<file path="src/rtl/strip_pkg.sv">
// Shared widths, state encodings and default timing constants for the strip frame controller.
package strip_pkg;

  localparam int NUM_LEDS = 5;
  localparam int GRB_W    = NUM_LEDS * 24;

  localparam logic [19:0] FRAME_TICKS_DEF = 20'd833333;
  localparam logic [15:0] GAP_TICKS_DEF   = 16'd15000;
  localparam logic [4:0]  START_TMO_DEF   = 5'd16;

  typedef logic [GRB_W-1:0] grb_t;
  typedef logic [2:0]       state_t;

  localparam state_t ST_IDLE       = 3'd0;
  localparam state_t ST_LAUNCH     = 3'd1;
  localparam state_t ST_WAIT_START = 3'd2;
  localparam state_t ST_WAIT_DONE  = 3'd3;
  localparam state_t ST_GAP        = 3'd4;

endpackage

</file>
<file path="src/rtl/strip_frame_arbiter_rr.sv">
// Two-way round-robin arbiter; owns the last-grant history.
// Latency: combinational grant, history updated on the granting edge.
// Backpressure: grants only while en is high; requesters hold their level until granted.
module rr_arbiter2
  import strip_pkg::*;
(
  input  logic       clk,
  input  logic       reset,
  input  logic       en,
  input  logic [1:0] req,
  output logic [1:0] gnt
);

  logic last_grant;

  always_comb begin
    gnt = 2'b00;
    if (en) begin
      // On a tie the requester that did not win last time goes first.
      if (req == 2'b11) gnt = last_grant ? 2'b01 : 2'b10;
      else              gnt = req;
    end
  end

  always_ff @(posedge clk or posedge reset) begin
    if (reset)              last_grant <= 1'b1;
    else if (gnt != 2'b00)  last_grant <= gnt[1];
  end

endmodule

</file>
<file path="src/rtl/strip_frame_arbiter.sv">
// Frame controller sharing one WS2812B sender between two requesters (FRAME_PACE_EN adds fixed-rate pacing).
// Latency: grant one cycle after request in IDLE, Go earliest the cycle after grant.
// Backpressure: waits on sendReady (and the pacing tick); requests outside IDLE stay held by the requester.
module strip_frame_arbiter
  import strip_pkg::*;
#(
  parameter logic [19:0] FRAME_TICKS = FRAME_TICKS_DEF,
  parameter logic [15:0] GAP_TICKS   = GAP_TICKS_DEF,
  parameter logic [4:0]  START_TMO   = START_TMO_DEF
) (
  input  logic             clk,
  input  logic             reset,
  input  logic             req0,
  input  logic             req1,
  input  logic [GRB_W-1:0] seq0,
  input  logic [GRB_W-1:0] seq1,
  output logic             grant0,
  output logic             grant1,
  output logic [GRB_W-1:0] sendGRB,
  output logic             sendGo,
  input  logic             sendReady,
  output logic             busy,
  output logic             frameTick,
  output logic             errStart
);

  state_t      state;
  logic [15:0] gap_cnt;
  logic [4:0]  tmo_cnt;
  logic [1:0]  gnt;
  logic        arb_en;
  logic        launch_ok;
  logic        go_now;

  assign arb_en = (state == ST_IDLE);
  assign go_now = (state == ST_LAUNCH) && launch_ok;
  assign busy   = (state != ST_IDLE);

  rr_arbiter2 u_arb (
    .clk   (clk),
    .reset (reset),
    .en    (arb_en),
    .req   ({req1, req0}),
    .gnt   (gnt)
  );

`ifdef FRAME_PACE_EN
  logic [19:0] pace_cnt;
  logic        tick_pending;
  logic        pace_wrap;

  assign pace_wrap = (pace_cnt == FRAME_TICKS - 20'd1);
  assign launch_ok = sendReady && tick_pending;

  always_ff @(posedge clk or posedge reset) begin
    if (reset) begin
      pace_cnt     <= 20'd0;
      frameTick    <= 1'b0;
      tick_pending <= 1'b0;
    end else begin
      frameTick <= pace_wrap;
      pace_cnt  <= pace_wrap ? 20'd0 : pace_cnt + 20'd1;
      // A wrap coinciding with Go wins, so no period is ever skipped.
      if (pace_wrap)   tick_pending <= 1'b1;
      else if (go_now) tick_pending <= 1'b0;
    end
  end
`else
  logic unused_frame_ticks;
  assign unused_frame_ticks = ^FRAME_TICKS;
  assign launch_ok          = sendReady;
  assign frameTick          = 1'b0;
`endif

  always_ff @(posedge clk or posedge reset) begin
    if (reset) begin
      state    <= ST_IDLE;
      gap_cnt  <= 16'd0;
      tmo_cnt  <= 5'd0;
      grant0   <= 1'b0;
      grant1   <= 1'b0;
      sendGRB  <= '0;
      sendGo   <= 1'b0;
      errStart <= 1'b0;
    end else begin
      grant0   <= gnt[0];
      grant1   <= gnt[1];
      sendGo   <= go_now;
      errStart <= 1'b0;
      case (state)
        ST_IDLE: begin
          if (gnt != 2'b00) begin
            sendGRB <= gnt[1] ? seq1 : seq0;
            state   <= ST_LAUNCH;
          end
        end
        ST_LAUNCH: begin
          if (go_now) begin
            tmo_cnt <= 5'd0;
            state   <= ST_WAIT_START;
          end
        end
        ST_WAIT_START: begin
          if (!sendReady) begin
            state <= ST_WAIT_DONE;
          end else if (tmo_cnt == START_TMO - 5'd1) begin
            errStart <= 1'b1;
            gap_cnt  <= 16'd0;
            state    <= ST_GAP;
          end else begin
            tmo_cnt <= tmo_cnt + 5'd1;
          end
        end
        ST_WAIT_DONE: begin
          if (sendReady) begin
            gap_cnt <= 16'd0;
            state   <= ST_GAP;
          end
        end
        ST_GAP: begin
          // The gap must be an unbroken run of idle-sender cycles.
          if (!sendReady)                         gap_cnt <= 16'd0;
          else if (gap_cnt == GAP_TICKS - 16'd1)  state   <= ST_IDLE;
          else                                    gap_cnt <= gap_cnt + 16'd1;
        end
        default: state <= ST_IDLE;
      endcase
    end
  end

endmodule

</file>
<file path="config.mk">
export PLATFORM = asap7
export DESIGN_NAME = strip_frame_arbiter
export DESIGN_NICKNAME = d
export VERILOG_FILES = /design/src/rtl/strip_pkg.sv /design/src/rtl/strip_frame_arbiter_rr.sv /design/src/rtl/strip_frame_arbiter.sv
export SDC_FILE = /design/constraint.sdc
export NUM_CORES = 1
export LEC_CHECK = 0
export ABC_AREA = 0
export BUFFER_PORTS_ARGS = -buffer_cell BUFx2_ASAP7_75t_R
export CORE_UTILIZATION = 40
export CORNER = TC
export DETAILED_ROUTE_END_ITERATION = 16
export HOLD_SLACK_MARGIN = 12.0
export PLACE_DENSITY = 0.68
export SLEW_MARGIN = 40
export SYNTH_ARGS = -nofsm -noshare
export SYNTH_HDL_FRONTEND = slang
export SYNTH_SLANG_ARGS = --single-unit
</file>
<file path="constraint.sdc">
# times in ps, capacitances in fF
create_clock -name clk -period 1410 [get_ports clk]
set_clock_uncertainty 10 [all_clocks]
set_input_delay 282 -clock clk [delete_from_list [all_inputs] [get_ports clk]]
set_output_delay 282 -clock clk [all_outputs]
set_load 3 [all_outputs]
</file>
==> flow_results.org, run 1 <==
** Cells and area
- Once layout is done, the placed cells without fillers occupy ~170 um2.
- In the final layout, the share of cells above drive strength 1 is 39.7%.
- At the end of the flow, the number of nets in the layout was around 1700.
- From synthesis to final layout, the design area changed by 33.3%.
- Register area :: between 50 and 60 um2
- 0 antenna diodes ended up in the layout.
- Final cell count without fillers :: about 1600
- Filler cell count in the final layout :: 1700
- Multi-input logic area :: 56.0 um2

** Timing
- Fin Setup TNS :: 0 ps
- Of the available clock period, the critical path in the final layout requires 43.7%.
- For the pin with the worst max-slew slack, the measured transition is between 150 and 200 ps.
- The number of hold-slack violations in the final timing report came to 0.
- Worst Slack Setup Final :: slightly below 800 ps
- Worst slew margin relative to its limit :: 43.2%
- The final-report max-slew violation count came to 0.
- Setup violations remaining at the end of the flow were counted as 0.
- The worst path needs between 600 and 700 ps of the cycle, external delays included.
- RSZ-0062 raised after global routing :: false
- Maximum clock frequency :: 1620 MHz

** Clock tree
- The clock passes through at most 2 buffers.
- TritonCTS clock tree :: built
- Clk slew on worst S/H paths :: about 19 ps
- For the worst-skew pair, the clock arrives at the later sink with an insertion delay of roughly 85 ps.
- CTS H-tree depth :: 4
- Clock sink count :: between 100 and 150
- Hold buffer count at cts :: 0
- The tree is rooted in a BUFx4.
- Post-CTS Setup Bufs :: 0
- PostCTS Resize Cnt :: 0
- The number of clock buffers added by TritonCTS is 17.

** GRT
- Wire length of the first global-routing pass :: roughly 5300 um
- Largest net degree at the start of global routing :: between 100 and 150
- Global routing consumed, on the M4 layer, under 10% of the routing resources.
- Global routing used about 26% of the available M2 tracks.
- Layer with the highest usage after global routing :: M2
- For this run, the total global-route usage over all layers was measured as a little over a tenth.
- Overall overflow remaining after global route :: 0
- Global routing consumed, on the M3 layer, between 10% and 20% of the routing resources.
- Number of global-route vias before repair :: around 10000

** Place
- Final HPWL DP :: 2550 um
- Weighted congestion at the end of routability-driven global placement :: 0.588
- Placement Cell Area :: between 150 and 200 um2
- Place WS :: between 600 and 700 ps
- # placed instances :: between 1500 and 2000
- Number of I/O port buffers :: roughly 370

** Critical path
- Critical-path top delay cell :: BUFx3
- STA puts the critical path data required time at about 1500 ps.
- In this run the worst path has a maximum fanout of 57.
- Crit path capture type :: flop
- For the worst setup path, the data arrival time is around 670 ps.
- Critical path cell sequence :: BUFx2 > AND3x1 > OAI21x1 > BUFx6f > BUFx24 > INVx4 > BUFx3 > OR3x1 > OA21x2
- The worst register-to-register path ends at sendGRB[37].
- Setup slack on the worst reg-to-reg path comes out at just under 900 ps.
- Type of the setup path with the least slack :: primary input to flop
- Critical Path Start Type :: primary input
- Maximum cell stage delay along the critical path :: approximately 80 ps
- The startpoint identified for the worst register-to-register timing path is state[1].
- Counting cells, the worst reg-to-reg path comes to 9.

** Routing
- DRC violation count after routing :: 0
- Iteration-0 DRC Markers :: 250
- The first detailed-routing pass took 4 iterations.
- Once detail routing completed, the nets flagged for antenna violations numbered 0.
- Routed via count divided by cell count :: 6.90
- The final layout contains routed wiring with a total length of ~3600 um.
- Across all layers, the routed design uses between 10000 and 15000 vias.
- Dividing the detail-routed wire length by the instance count gives 2.23 um.

** Yosys
- Of all flip-flops after synthesis, the portion carrying an async set or reset was 100%.
- For this run, the number of Yosys warnings is 1.
- Most frequently used flop master after synthesis :: DFFASRHQNx1
- In this run, synthesis produced a sequential element count of between 100 and 150.
- Summing every instance area after synthesis gives ~130 um2.
- Number of distinct library cells after synthesis :: 32
- Post-Syn Instances :: between 900 and 1000
- Share of the yosys chip area belonging to registers :: 44.9%
- Per-instance average area after synthesis :: 0.129 um2

** Die
- Overall die area :: between 300 and 400 um2
- For this design the top-level I/O count stands at 371.
- From left edge to right edge, the die measures a little under 20 um.
- Placement row count :: 65
- Once the floorplan was initialized, standard cells occupied about two fifths of the core.
- Die Height :: slightly below 20 um
- Area of the core region :: 310 um2

** Pwr
- Maximum resistive drop on vdd :: ~1.1 mV
- Summed over all cells, the static leakage comes to ~120 nW.
- For this design the ratio of total power to cell area is 4970 nW/um2.

** Hold path
- The path with the worst hold slack has its endpoint at tmo_cnt[4].
- Counting instances, the worst hold path has a depth of 1.
- In this run the worst hold path is classified as flop to flop.
- Startpoint of the lowest-slack hold path :: tmo_cnt[4]

** Flow run
- Across the run, the number of max-cap violations was 0.

** Status
- Result of the run :: complete, no violations
critical path: cells and delay by family:
family | cells | cell delay [ps]
simple gates | 2 | 65
buf+inv | 5 | 217
compound gates | 2 | 37
cell families after synthesis:
kind of cell           synth area share (%)
flip-flops                             44.9
AND/OR/NAND/NOR                        30.8
AO/OA/AOI/OAI                          13.7
buffers and inverters                  10.6
other                                0.0695
layout make-up:
class | count | area share, %
tie | 150 | 3.91
inverter | 155 | 4.10
clock buffer | 22 | 2.43
multi-input combinational | 597 | 33.4
sequential | 149 | 33.7
timing repair buffer | 390 | 19.7
tap | 130 | 2.26
clock inverter | 10 | 0.522
synth_stat cells, types with 2 or more instances:
master,n,share of area (%)
AND2x2,11,0.76
AND2x4,2,0.23
AND3x1,127,8.8
AND4x1,6,0.49
AND5x1,6,0.56
AO21x1,9,0.63
AO221x2,11,1.4
AOI21x1,3,0.28
BUFx2,48,2.8
BUFx3,11,0.76
BUFx6f,13,1.5
DFFASRHQNx1,149,45
INVx1,153,5.3
INVx2,2,0.093
NAND2x1,10,0.70
NOR2x1,128,8.9
OA211x2,6,0.56
OA21x2,123,10
OAI21x1,4,0.37
OR2x2,4,0.28
OR3x1,133,9.2
OR4x1,6,0.49
OR5x1,2,0.19
worst max-delay path by stage:
| stage | slack, ps | depth (start not counted) | endpoint | from |
|---|---|---|---|---|
| floorplan | 551 | 1 | u_arb.last_grant | reset |
| global placement | 634 | 8 | sendGRB[33] | req1 |
| detailed placement | 664 | 8 | sendGRB[55] | req1 |
| CTS | 750 | 8 | sendGRB[37] | req1 |
| global route | 799 | 9 | sendGRB[37] | req1 |
| finish | 793 | 9 | sendGRB[37] | req1 |
cells in the final DEF (no fill, tap or decap), types with 8 or more instances in the layout:
cell type and instances:
AND2x2 11, OR3x1 133, OA21x2 123, TIEHIx1 149
AO21x1 9, BUFx10 17, NAND2x1 10, BUFx2 371
AND3x1 127, NOR2x1 128, AO221x2 11, INVx1 152
BUFx16f 8, DFFASRHQNx1 149
registers in the layout, summed over array words and instances (netlist names):
signal            count
sendGRB             120
gap_cnt              16
tmo_cnt               5
state                 3
errStart              1
grant0                1
grant1                1
sendGo                1
u_arb.last_grant      1
where the power goes:
part / switching (mW) / internal, mW / total (mW) / leakage, nW
combinational: 0.220 / 0.245 / 0.465 / 90.7
sequential: 0.0457 / 0.208 / 0.253 / 26.1
clock: 0.0523 / 0.0619 / 0.114 / 6.97
total: 0.318 / 0.514 / 0.833 / 124
per-layer routing:
layer / up-vias / wire length (um)
M1: 4031 / -
M7: - / 0
M5: 0 / 281
M2: 5897 / 1290
M4: 235 / 481
M6: 0 / 0
M3: 899 / 1520
metrics by stage:
stage / hold slack, ps / power, mW / utilization (%)
2_1_floorplan: 42.1 / 0.609 / -
3_3_place_gp: 44.2 / 0.698 / 50.8
3_5_place_dp: 44.7 / 0.705 / 51.4
4_1_cts: 44.2 / 0.819 / 53.0
5_1_grt: 44.9 / 0.861 / 54.1
6_report: 43.5 / 0.833 / 54.1
Power figures use the tool's default switching activity.
==> run 2: changes to the inputs <==
- PLACE_DENSITY: 0.68 -> 0.7
- clock period: 1410 -> 560 ps (I/O delays scaled with it)
==> run 2 against run 1 <==
Worst setup slack got worse by 680 ps. Clock power increased to 2.5 times the previous value. Register-to-register slack worse by 770 ps. Sequential share of layout area is 0.097 points higher. Critical path depth shrank 1. Core utilization down 0.16 points. Routed wire length fell by 0.53%. Non-clock buffer count grew 3. Global-route usage is 0.080 points higher. Sequential cell count stayed put. Sequential power grew to 2.5 times the previous value. Combinational power rose to 2.5 times the previous value.
==> flow_results.org, run 2 (synthesis results as in run 1) <==
** Status
- The flow ran to the end, and the final reports show no timing, DRC or antenna violations.

** Cells and area
- The number of diodes is 0 (unchanged).
- Final cell count without fillers :: 1606 (+0.19%)
- The fraction of layout cells with a size suffix above 1 was 39.8% (+0.12 points).
- Most frequent standard cell in the layout excluding fill and tap cells :: BUFx2
- Area added between synthesis and finish :: 32.9%
- Most used cells in the layout excluding fill and tap cells :: 370 x BUFx2, 152 x INVx1, 149 x DFFASRHQNx1, 149 x TIEHIx1, 133 x OR3x1
- Final net count :: 1708 (+0.18%)
- Largest registers in the final layout :: sendGRB: 120 flops, gap_cnt: 16 flops, tmo_cnt: 5 flops
- The number of flip-flops in the largest register was 120 (unchanged).
- Register name with the most flops :: sendGRB

** Hold path
- In this run the worst hold path is classified as primary input to async pin.

** Die
- Overall die area :: 389 um2 (unchanged)
- Die Span X :: 19.7 um (unchanged)
- Placement row count :: 65 (unchanged)
- The die height was 19.7 um (unchanged).
- I/O pin cnt :: 371 (unchanged)
- The area of the placeable core is 310 um2 (unchanged).
- Initial core utilization :: 40.6% (unchanged)

** Clock tree
- Hold buffer count at cts :: 0 (unchanged)
- The tree is rooted in a BUFx4.
- CTS H-tree depth :: 4 (unchanged)
- Clock sink count :: 149 (unchanged)
- The worst-case clock buffer depth was 2 (unchanged).
- The clock-pin transition on the worst setup and hold timing paths came to 18 ps (about the same).
- CTS Buf Count :: 17 (unchanged)
- TritonCTS built the clock tree.
- PostCTS Resize Cnt :: 0 (unchanged)
- The post-CTS setup-driven buffer insertion count came to 0 (unchanged).
- Worst-skew pair later-pin latency :: 85 ps (about the same)

** Critical path
- The reg2reg setup slack was 115 ps (-770 ps).
- In this run the critical register-to-register path is captured at sendGRB[37].
- The worst setup path is launched from a flop.
- The startpoint identified for the worst register-to-register timing path is state[1].
- On the critical path, the stage with the largest delay is an instance of DFFASRHQNx1.
- Count of cells along the worst register-to-register path :: 8 (-1)
- CP top delay family :: simple AND/OR/NAND/NOR gates
- The worst-path maximum fanout is 62 (+8.8%).
- The delay of the slowest cell on the worst path is 89 ps (+9 ps).
- Walking the worst path, the cells encountered are AND2x4 > AND3x1 > OAI21x1 > INVx3 > BUFx10 > BUFx24 > OR3x1 > OA21x2.
- STA classifies the critical path endpoint as a flop.
- The most critical setup path has its startpoint at state[1].
- The endpoint arrival time on the critical path is 500 ps (-166 ps).
- Type of the setup path with the least slack :: flop to flop
- Buf/Inv on CP :: 3 (-2)
- WP depth :: 8 (-1)
- The worst path required time is 614 ps (-844 ps).

** Flow run
- Max-cap violations :: 0 (unchanged)

** Timing
- The worst hold-check slack came to 21.5 ps (-22.0 ps).
- Fraction of the cycle the final worst path needs :: 79.5%
- Worst slew margin relative to its limit :: 51.6% (+8.4 points)
- Setup repair after global routing left no endpoint under its margin.
- Maximum clock frequency :: roughly 2200 MHz
- The number of hold-slack violations in the final timing report came to 0 (unchanged).
- For the finished layout, the period the worst path requires is approximately 450 ps.
- The setup-violating endpoint count in the final report was 0 (unchanged).
- Number of slew-limit violations in the final report :: 0 (unchanged)
- Slew @ Worst Pin :: 155 ps (-26.8 ps)
- The setup TNS after final layout was 0 ps (unchanged).

** GRT
- Largest net degree at the start of global routing :: 122 (unchanged)
- The total overflow reported by the global router was 0 (unchanged).
- Number of global-route vias before repair :: 10300 (+1.7%)
- Global-route usage over all layers :: 10.9% (+0.080 points)
- The wire length of the first global-routing pass was 5390 um (+0.97%).

** Pwr
- The power per unit of standard cell area is 12600 nW/um2 (+150%).
- The largest voltage drop on the vdd net was 3.39 mV (+200%).
- Final Power :: 2.10 mW (+150%)
- P_leak :: 122 nW (-1.1%)

** Routing
- The routed wire length per instance is 2.22 um (-0.72%).
- The total routed wirelength is 3560 um (-0.53%).
- Routed via count divided by cell count :: 6.79 (-1.7%)
- The count of antenna-violating nets left after detailed routing is 0 (unchanged).
- The routed length on M3 was 1560 um (+2.7%).
- DRT Pass-1 Iters :: 4 (unchanged)
- Routed wire length on M4 :: 522 um (+8.5%)
- Vias after detailed routing :: 10900 (-1.5%)
- Iteration-0 DRC Markers :: 270 (+8.0%)
- Wire length the detailed router placed on M2 :: 1250 um (-3.5%)
- DRC violation count after routing :: 0 (unchanged)

** Place
- Final HPWL DP :: 2500 um (-1.9%)
- The number of placed instances, taps included came to 1565 (+0.19%).
- Weighted congestion at the end of routability-driven global placement :: 0.586 (-0.29%)
- The number of buffer cells added on primary ports came to 369 (unchanged).
[run 2: worst max-delay path by stage]
stage	to
3_5_place_dp	sendGRB[28]
5_1_grt	sendGRB[39]
4_1_cts	busy
2_1_floorplan	u_arb.last_grant
6_report	sendGRB[37]
3_3_place_gp	sendGRB[28]
[run 2: metrics by stage]
| step | area (um2) | setup slack [ps] | utilization (%) |
|---|---|---|---|
| floorplan | 132 | 154 | - |
| global placement | 158 | 160 | 51.0 |
| detailed placement | 159 | 158 | 51.2 |
| CTS | 164 | 183 | 52.8 |
| global route | 167 | 122 | 54.0 |
| finish | 167 | 115 | 54.0 |
[run 2: area by class of cell]
class / instances / area, um2
clock buffer: 22 / 4.17
tap: 130 / 3.79
fill: 1679 / 143
timing repair buffer: 393 / 32.5
inverter: 155 / 6.87
clock inverter: 10 / 0.860
tie: 150 / 6.56
multi-input combinational: 597 / 56.0
sequential: 149 / 56.5
[run 2: power by group]
group          switching, mW  leakage [nW]  internal, mW
Clock                  0.130          7.12         0.160
Sequential             0.114          26.1         0.523
Combinational          0.559          89.2         0.613
Total                  0.803           122          1.30
[run 2: per-layer routing]
layer	vias up	GRT usage, %
M5	2	4.36
M3	962	19.8
M7	-	0
M4	204	4.39
M6	0	0
M2	5693	25.4
M1	4037	-
==> run 3: changes to the inputs <==
- clock period: 560 -> 390 ps (I/O delays scaled with it)
==> run 3 against run 2 <==
First-iteration DRC count fell by 7.8%. Global-route usage is 0.33 points higher. Critical path type unchanged. Count of clock-buffer cells in the layout is 5 higher. Worst hold slack worse by 4.3 ps. Sequential share of layout area fell by 1.5 points. Die area is the same. Critical endpoint is now sendGRB[83]. Core utilization rose by 2.5 points. Non-clock buffer count increased by 120. Combinational power up 44%. Sequential power is 44% higher. Critical path depth down 1. Power increased by 45%.
==> flow_results.org, run 3 (synthesis results as in run 1) <==
** Timing
- The share of the cycle needed by the critical path after routing is 89.6% (+10 points).
- RSZ-0062 raised after global routing :: false
- The setup TNS after final layout is 0 ps (unchanged).
- Slew @ Worst Pin :: 157 ps (+1.79 ps)
- Final hold violations :: 0 (unchanged)
- Maximum clock frequency :: 2860 MHz (+27%)
- The final period demand of the worst path is 350 ps (-95.6 ps).
- The worst hold-check slack was 17.1 ps (-4.34 ps).
- The setup-violating endpoint count in the final report is 0 (unchanged).
- The final-report max-slew violation count is 0 (unchanged).
- Worst slew margin relative to its limit :: 51.0% (-0.56 points)

** Die
- The horizontal die dimension is 19.7 um (unchanged).
- The effective utilization at floorplan is 40.6% (unchanged).
- The area of the die is 389 um2 (unchanged).
- Area of the core region :: 310 um2 (unchanged)
- The number of ports placed on the die boundary is 371 (unchanged).
- Placement row count :: 65 (unchanged)
- The die height was 19.7 um (unchanged).

** Place
- The weighted congestion reported at the end of routability-driven placement is 0.584 (-0.27%).
- The number of placed instances, taps included is 1568 (+0.19%).
- The detailed placement HPWL was 2560 um (+2.5%).
- Number of I/O port buffers :: 369 (unchanged)

** Cells and area
- In the layout the commonest cells are 494 x BUFx2, 152 x INVx1, 149 x DFFASRHQNx1, 149 x TIEHIx1, 133 x OR3x1.
- Largest registers in the final layout :: sendGRB: 120 flops, gap_cnt: 16 flops, tmo_cnt: 5 flops
- Multi-input logic area :: 56.0 um2 (unchanged)
- The number of flip-flops in the largest register came to 120 (unchanged).
- Final cell utilization of the core :: 56.4% (+2.5 points)
- Share of post-route cells with drive strength above 1 :: 44.4% (+4.5 points)
- The number of nets at the end of the flow came to 1828 (+7.0%).
- The number of fill cells was 1660 (-1.1%).
- Register area :: 56.5 um2 (unchanged)
- sendGRB holds more flip-flops than any other register.
- The number of diodes came to 0 (unchanged).
- Most frequent standard cell in the layout excluding fill and tap cells :: BUFx2
- Area added between synthesis and finish :: 39.0%
- Final cell count without fillers :: 1726 (+7.5%)

** Pwr
- The leakage dissipation is 128 nW (+4.5%).
- The cell-internal power was 1.88 mW (+45%).
- The switching power share of the total came to 37.9% (-0.39 points).
- Sequential share of power :: 30.2% (-0.2 points)
- Reported net switching power :: 1.15 mW (+43%)
- Maximum resistive drop on vdd :: 4.57 mV (+35%)
- Clock power share :: 14.3% (+0.5 points)
- The power per unit of standard cell area is 17300 nW/um2 (+38%).
- Comb power frac :: 55.5% (-0.3 points)

** Critical path
- Setup slack on the worst flop-to-flop path :: 40 ps (-74 ps)
- For this design, the slowest cell found on the critical path is DFFASRHQNx1.
- Maximum cell stage delay along the critical path :: 88 ps (about the same)
- The signal on the critical path passes through AND2x4 > AND3x1 > OAI21x1 > INVx3 > BUFx6f > OR3x1 > OA21x2.
- On the critical path the largest part of the delay comes from simple AND/OR/NAND/NOR gates.
- The number of buffers and inverters on the critical path is 2 (-1).
- The worst setup path is of the flop to flop kind.
- Crit path DAT :: 406 ps (-94 ps)
- The worst-path maximum fanout is 26 (-58%).
- STA classifies the critical path startpoint as a flop.
- CP Data Required Time :: 446 ps (-168 ps)
- Crit path capture type :: flop

** Flow run
- Max-cap violations :: 0 (unchanged)

** Clock tree
- CTS H-tree depth :: 4 (unchanged)
- The clock buffer count from CTS was 17 (unchanged).
- The post-CTS setup-driven buffer insertion count came to 0 (unchanged).
- Worst-skew pair later-pin latency :: 86 ps (about the same)
- Clock sink count :: 149 (unchanged)
- TritonCTS clock tree :: built
- In this run the clock root is driven by a BUFx4.
- Clk slew on worst S/H paths :: 17 ps (about the same)
- The worst-case clock buffer depth came to 2 (unchanged).

** Status
- Result of the run :: complete, no violations

** GRT
- Overall overflow remaining after global route :: 0 (unchanged)
- Number of global-route vias before repair :: 11000 (+7.4%)
- Wire length of the first global-routing pass :: 5600 um (+3.7%)
- The M3 capacity usage during global routing was 21.3% (+1.5 points).
- Global-route usage over all layers :: 11.2% (+0.33 points)
- The M4 usage in global routing came to 4.17% (-0.22 points).
- After global routing, the most crowded layer is M2.
- Largest net degree at the start of global routing :: 121 (-0.82%)
- The M2 usage was 25.6% (+0.13 points).

** Routing
- Total Routed Length :: 3660 um (+3.0%)
- The iteration-0 DRC count of the detailed router is 249 (-7.8%).
- Count of antenna-violating nets left after detailed routing :: 0 (unchanged)
- Routed WL per cell :: 2.12 um (-4.2%)
- Vias after detailed routing :: 11600 (+6.3%)
- The number of iterations in the first detailed-routing pass came to 5 (+1).
- The routed length on M4 was 534 um (+2.3%).
- The total routed wire length on the M2 layer was 1240 um (-0.72%).
- The number of remaining DRC errors is 0 (unchanged).
- Routed via count divided by cell count :: 6.71 (-1.1%)
- The routed length on M3 was 1660 um (+6.5%).

** Hold path
- The worst hold path belongs to the class primary input to async pin.
## run 3: cell count changes in the layout (fill, tap and decap cells not counted), sizes merged
cell	previous run	this run
BUF	415	540
INV	165	160
## run 3: worst paths after layout
check                                to        from  cells after the start
min in group clk           sendGRB[101]   seq1[101]                      3
setup reg to reg            sendGRB[83]    state[1]                      7
hold reg to reg              tmo_cnt[4]  tmo_cnt[4]                      1
hold / removal              sendGRB[92]       reset                      3
max in group asynchronous   sendGRB[51]       reset                      4
setup / recovery            sendGRB[83]    state[1]                      7
## run 3: area by class of cell
type | instances | area share (%)
clock buffers | 27 | 2.82
well taps | 130 | 2.17
multi-input cells | 597 | 32.0
flip-flops and latches | 149 | 32.3
tie cells | 150 | 3.75
clock inverters | 5 | 0.225
repair buffers | 513 | 22.8
inverters | 155 | 3.93
## run 3: layer usage
metal	vias to the layer above	part of all wire, %
M7	-	0
M3	1066	45
M1	4277	-
M6	0	0
M2	6011	34
M4	229	15
M5	2	6.1
## run 3: repair_timing
item                                   4_1_cts  5_1_grt
hold buffers                               122        0
gates resized for setup                      0        0
endpoints found under the hold margin      140        0
## run 3: tightest hold or removal path, delay by kind of cell
family,cells,cell delay [ps]
buf+inv,3,72
## run 3: power groups by stage
stage	sequential (mW)	combinational, mW	clock, mW
after detailed placement	0.921	1.63	0
after CTS	0.914	1.66	0.441
after global routing	0.927	1.75	0.456
after floorplan	0.898	1.30	0
final	0.915	1.68	0.435
after global placement	0.920	1.62	0
## run 3: per-stage QoR
step           area [um2]  worst slack (ps)  power, mW
6_report              175              40.4       3.03
5_1_grt               175              29.5       3.14
4_1_cts               174              41.0       3.02
3_5_place_dp          159              44.7       2.55
3_3_place_gp          159              46.8       2.54
2_1_floorplan         132              17.6       2.20
